**src/rtl/kamacore_pkg.sv**
```systemverilog
// Shared core widths and the writeback request payload type.
package kamacore_pkg;

  localparam int CPU_WIDTH      = 32;
  localparam int REG_ADDR_WIDTH = 5;

  typedef struct packed {
    logic [REG_ADDR_WIDTH-1:0] a;
    logic [CPU_WIDTH-1:0]      data;
  } wb_req_t;

  localparam logic [REG_ADDR_WIDTH-1:0] ZERO_REG = '0;

endpackage

```
**src/rtl/kamacore_rr_arbiter.sv**
```systemverilog
// Generic round-robin arbiter: one-hot grant searched from ptr, ptr moves past the winner.
module kamacore_rr_arbiter #(
  parameter int N = 3
) (
  input  logic                 clk,
  input  logic                 rst,
  input  logic [N-1:0]         req,
  input  logic                 advance,
  output logic [N-1:0]         gnt,
  output logic [$clog2(N)-1:0] gnt_idx
);

  localparam int IW = $clog2(N);

  logic [IW-1:0] ptr_q, ptr_d;
  logic          found;
  int            k;

  always_comb begin
    gnt     = '0;
    gnt_idx = '0;
    found   = 1'b0;
    k       = 0;
    for (int off = 0; off < N; off++) begin
      k = int'(ptr_q) + off;
      if (k >= N) k = k - N;
      if (!found && req[k]) begin
        found   = 1'b1;
        gnt[k]  = 1'b1;
        gnt_idx = IW'(k);
      end
    end
  end

  always_comb begin
    ptr_d = ptr_q;
    if (advance && found)
      ptr_d = (gnt_idx == IW'(N-1)) ? '0 : gnt_idx + IW'(1);
  end

  always_ff @(posedge clk or negedge rst) begin
    if (!rst) ptr_q <= '0;
    else      ptr_q <= ptr_d;
  end

endmodule

```
**src/rtl/kamacore_writeback_arbiter.sv**
```systemverilog
// Shares the register-file write port among NUM_REQ writeback sources through a
// round-robin grant and a one-entry output stage that drains every cycle.
module kamacore_writeback_arbiter
  import kamacore_pkg::*;
#(
  parameter int NUM_REQ = 3
) (
  input  logic                                     clk,
  input  logic                                     rst,
  input  logic [NUM_REQ-1:0]                       req_valid,
  input  logic [NUM_REQ-1:0][REG_ADDR_WIDTH-1:0]   req_a,
  input  logic [NUM_REQ-1:0][CPU_WIDTH-1:0]        req_data,
  output logic [NUM_REQ-1:0]                       req_ready,
  output logic                                     destination_we,
  output logic [REG_ADDR_WIDTH-1:0]                destination_a,
  output logic [CPU_WIDTH-1:0]                     destination_data,
  output logic [$clog2(NUM_REQ)-1:0]               grant_id
);

  localparam int GW = $clog2(NUM_REQ);

  logic [NUM_REQ-1:0] gnt;
  logic [GW-1:0]      gnt_idx;
  logic               grant;
  wb_req_t            req [NUM_REQ];
  wb_req_t            sel;

  logic                      we_q, we_d;
  logic [REG_ADDR_WIDTH-1:0] a_q, a_d;
  logic [CPU_WIDTH-1:0]      data_q, data_d;
  logic [GW-1:0]             gid_q, gid_d;

  // The output stage never stalls, so the pointer may advance on every grant.
  kamacore_rr_arbiter #(.N(NUM_REQ)) u_arb (
    .clk     (clk),
    .rst     (rst),
    .req     (req_valid),
    .advance (1'b1),
    .gnt     (gnt),
    .gnt_idx (gnt_idx)
  );

  for (genvar i = 0; i < NUM_REQ; i++) begin : g_pack
    assign req[i] = '{a: req_a[i], data: req_data[i]};
  end

  assign grant     = |gnt;
  assign req_ready = rst ? gnt : '0;

  always_comb begin
    sel = '0;
    for (int i = 0; i < NUM_REQ; i++)
      if (gnt[i]) sel = req[i];
  end

  // x0 writes are consumed but never reach the register file.
  always_comb begin
    we_d   = 1'b0;
    a_d    = a_q;
    data_d = data_q;
    gid_d  = gid_q;
    if (grant) begin
      we_d   = (sel.a != ZERO_REG);
      a_d    = sel.a;
      data_d = sel.data;
      gid_d  = gnt_idx;
    end
  end

  always_ff @(posedge clk or negedge rst) begin
    if (!rst) begin
      we_q   <= 1'b0;
      a_q    <= '0;
      data_q <= '0;
      gid_q  <= '0;
    end else begin
      we_q   <= we_d;
      a_q    <= a_d;
      data_q <= data_d;
      gid_q  <= gid_d;
    end
  end

  assign destination_we   = we_q;
  assign destination_a    = a_q;
  assign destination_data = data_q;
  assign grant_id         = gid_q;

endmodule

```
**config.mk**
```make
export PLATFORM = ihp-sg13g2
export DESIGN_NAME = kamacore_writeback_arbiter
export DESIGN_NICKNAME = d
export VERILOG_FILES = /design/src/rtl/kamacore_pkg.sv /design/src/rtl/kamacore_rr_arbiter.sv /design/src/rtl/kamacore_writeback_arbiter.sv
export SDC_FILE = /design/constraint.sdc
export NUM_CORES = 1
export LEC_CHECK = 0
export BUFFER_PORTS_ARGS = -buffer_cell sg13g2_buf_2
export CAP_MARGIN = 10
export CORE_MARGIN = 22
export CORE_UTILIZATION = 45
export CTS_BUF_LIST = sg13g2_buf_4
export DETAILED_ROUTE_END_ITERATION = 16
export GPL_TIMING_DRIVEN = 0
export PLACE_DENSITY = 0.85
export SYNTH_ARGS = -nofsm -noshare
export SYNTH_HDL_FRONTEND = slang
export SYNTH_SLANG_ARGS = --single-unit
```
**constraint.sdc**
```tcl
create_clock -name clk -period 1.5 [get_ports clk]
set_input_delay 0.075 -clock clk [delete_from_list [all_inputs] [get_ports clk]]
set_output_delay 0.075 -clock clk [all_outputs]
set_load 0.02 [all_outputs]
```
==> results.sh <==
export IMPL_outcome="completed"
export IMPL_required_ps=1420
export IMPL_cts_made_buffers=9
export IMPL_fmax_ghz=0.702
export IMPL_switchingPower_w=0.000722
export IMPL_fillers=482
export IMPL_max_stage_delay_ps=200
export IMPL_syn_to_final_growth_pct=44.5
export IMPL_mostFrequentLayoutCell="buf_2"
export IMPL_num_antenna_cells=0
export IMPL_r2r_cells=8
export IMPL_drive_gt1_frac=0.392
export IMPL_grt_usage=0.0988
export IMPL_syn_nets=396
export IMPL_grt_max_degree=9
export IMPL_arrival_ps=1350
export IMPL_dieArea_um2=19700
export IMPL_crit_chain="nor2b_1, a221oi_1, buf_2, buf_8, buf_4, buf_8, buf_4, and2_1, buf_2"
export IMPL_grt_ovfl_total=0
export IMPL_antenna_found_initial=0
export IMPL_p_leak_nw=226
export IMPL_crit_path_top_delay_cell="dfrbpq_2"
export IMPL_p_sw_frac=0.243
export IMPL_syn_mean_instance_area_um2=14.9
export IMPL_ys_types=23
export IMPL_placementRows=25
export IMPL_initial_core_util=0.461
export IMPL_cts_root_buf="buf_4"
export IMPL_multi_input_area_um2=1870
export IMPL_cts_sinks=41
export IMPL_clock_power_share=0.167
export IMPL_grt_pass1_vias=2914
export IMPL_yosysSeqAreaShare=0.480
export IMPL_hp_class="input pin to flip-flop"
export IMPL_hpwl_mm=12.3
export IMPL_detail_route_wirelength_mm=14.5
export IMPL_clk_pin_slew_ps=50
export IMPL_hp_start="req_data[81]"
export IMPL_ff_latch_area_um2=2010
export IMPL_critPathTopFamily="buffers and inverters"
export IMPL_grt_pass1_wl_mm=21.1
export IMPL_utilization=0.667
export IMPL_timing_rr_start="grant_id[0]"
export IMPL_startpoint_type="flip-flop"
export IMPL_holdPathStages=3
export IMPL_ir_worst_vdd_uv=10700
export IMPL_internal_power_w=0.00225
export IMPL_htreeDepth=3
export IMPL_relSlewSlack=0.903
export IMPL_r2r_slack_ps=170
export IMPL_first_iter_violations=161
export IMPL_cap_violations=0
export IMPL_nets=598
export IMPL_io_buffers=158
export IMPL_core_area_um2=9070
export IMPL_worst_pin_slew_ps=244
export IMPL_routed_via_density=5.98
export IMPL_drc=0
export IMPL_wl_per_cell_um=29.7
export IMPL_cts_tree="built"
export IMPL_io_pins=159
export IMPL_synth_area_um2=4190
export IMPL_slew_viol_final=0
export IMPL_die_y_um=140
export IMPL_combPwrFrac=0.244
export IMPL_yosysWarnings=1
export IMPL_clockBufferDepth=2
export IMPL_layout_min_cycle_time_ps=1420
export IMPL_final_antenna_net_count=0
export IMPL_finalCritPeriodShare=0.950
export IMPL_r2r_end="destination_data[10]"
export IMPL_ys_ff_latch=41
export IMPL_path_class="flip-flop to output pin"
export IMPL_first_pass_iters=4
export IMPL_fin_skew_ps=3.87
export IMPL_setup_viol=0
export IMPL_seqPwrFrac=0.589
export IMPL_drv_fanout=0
export IMPL_fin_setup_tns_ps=0
export IMPL_die_w_um=140
export IMPL_p_per_area_nw_per_um2=492
export IMPL_gp_congestion=0.598
export IMPL_critPathBufInv=6
export IMPL_cp_end_kind="output pin"
export IMPL_finalHoldViolCount=0
export IMPL_hold_end="destination_data[17]"
export IMPL_synth_cells=280
export IMPL_nWellTaps=0
export IMPL_clk_latency_ps=220
export IMPL_final_cell_mix="buf_2 (171), nand2_1 (64), nand3_1 (44)"
export IMPL_critPathMaxFanout=8
export IMPL_vias=2912
## cell type report
class / instances / area share
flip-flops and latches: 41 / 0.333
multi-input cells: 209 / 0.310
repair buffers: 191 / 0.280
plain buffers: 27 / 0.0474
clock buffers: 9 / 0.0216
clock inverters: 7 / 0.00630
inverters: 3 / 0.00270
## per-layer routing
layer | vias up | routed length (um) | GRT usage
Metal5 | - | 0 | 0
Metal1 | 1440 | - | -
Metal3 | 126 | 6290 | 0.149
Metal4 | 0 | 913 | 0.00286
Metal2 | 1346 | 7250 | 0.258
## how the worst max path moves through the flow
stage / start / end / slack, ps / cells past startpoint
2_1_floorplan: grant_id[0] / destination_data[7] / 620 / 6
3_3_place_gp: grant_id[0] / destination_data[26] / 470 / 5
3_5_place_dp: grant_id[0] / destination_data[10] / 90 / 8
4_1_cts: u_arb.ptr_q[0] / req_ready[0] / 30 / 9
5_1_grt: u_arb.ptr_q[0] / req_ready[0] / -40 / 9
6_report: u_arb.ptr_q[0] / req_ready[0] / 80 / 9
## cells in the mapped netlist
master / count / area share
a21o_1: 2 / 0.0061
a21oi_1: 2 / 0.0043
a221oi_1: 1 / 0.0035
a22oi_1: 5 / 0.013
and2_1: 5 / 0.011
buf_1: 10 / 0.017
buf_2: 11 / 0.024
buf_4: 3 / 0.010
buf_8: 3 / 0.017
dfrbpq_1: 41 / 0.48
inv_1: 3 / 0.0039
nand2_1: 64 / 0.11
nand2b_1: 4 / 0.0087
nand3_1: 44 / 0.095
nand3b_1: 1 / 0.0030
nand4_1: 32 / 0.083
nor2_1: 1 / 0.0017
nor2b_1: 1 / 0.0022
nor2b_2: 1 / 0.0030
nor4_1: 2 / 0.0052
o21ai_1: 41 / 0.089
or2_1: 2 / 0.0043
or4_1: 1 / 0.0035
## power groups by stage
stage	clock (W)	combinational, W	sequential (W)
after floorplan	0	0.000249	0.00186
after global placement	0	0.000677	0.00176
after detailed placement	0	0.000725	0.00177
after CTS	0.000511	0.000728	0.00175
after global routing	0.000552	0.000789	0.00176
final	0.000496	0.000725	0.00175
## worst reg2reg max path, stage by stage (launching register included)
cell and delay [ps]:
dfrbpq_2 220, nand2b_1 120, a21oi_1 150, buf_4 140, buf_2 130, buf_4 130
buf_1 180, o21ai_1 100, nand4_1 50
## through the flow
| stage | hold slack [ps] | worst slack, ps | total power [W] | area, um2 | instances |
|---|---|---|---|---|---|
| 2_1_floorplan | 172 | 621 | 0.00211 | 4190 | 280 |
| 3_3_place_gp | 261 | 471 | 0.00244 | 5620 | 438 |
| 3_5_place_dp | 265 | 85.3 | 0.00249 | 5850 | 470 |
| 4_1_cts | 23.4 | 34.0 | 0.00299 | 6030 | 486 |
| 5_1_grt | 11.7 | -41.3 | 0.00310 | 6050 | 487 |
| 6_report | 34.5 | 75.2 | 0.00297 | 6050 | 487 |
## cell families (layout without fill, tap and decap cells)
family | after synthesis | after routing | share of synthesized area
AOI/OAI and AO/OA | 51 | 51 | 0.116
DFF | 41 | 41 | 0.480
buffers and inverters | 30 | 237 | 0.0724
and+or+nand+nor | 158 | 158 | 0.332
## flip-flops by register name, indices dropped and copies added (netlist names)
signal / flops
u_arb.ptr_q: 1
destination_data: 32
destination_we: 1
grant_id: 2
destination_a: 5
## timing repair
action,in CTS,in global routing
resized for setup,4,4
hold buffers,0,0
cloned,0,0
setup buffers,0,1
endpoints found under the setup margin,1,16
Note: power is estimated with default switching activity, not from simulation.
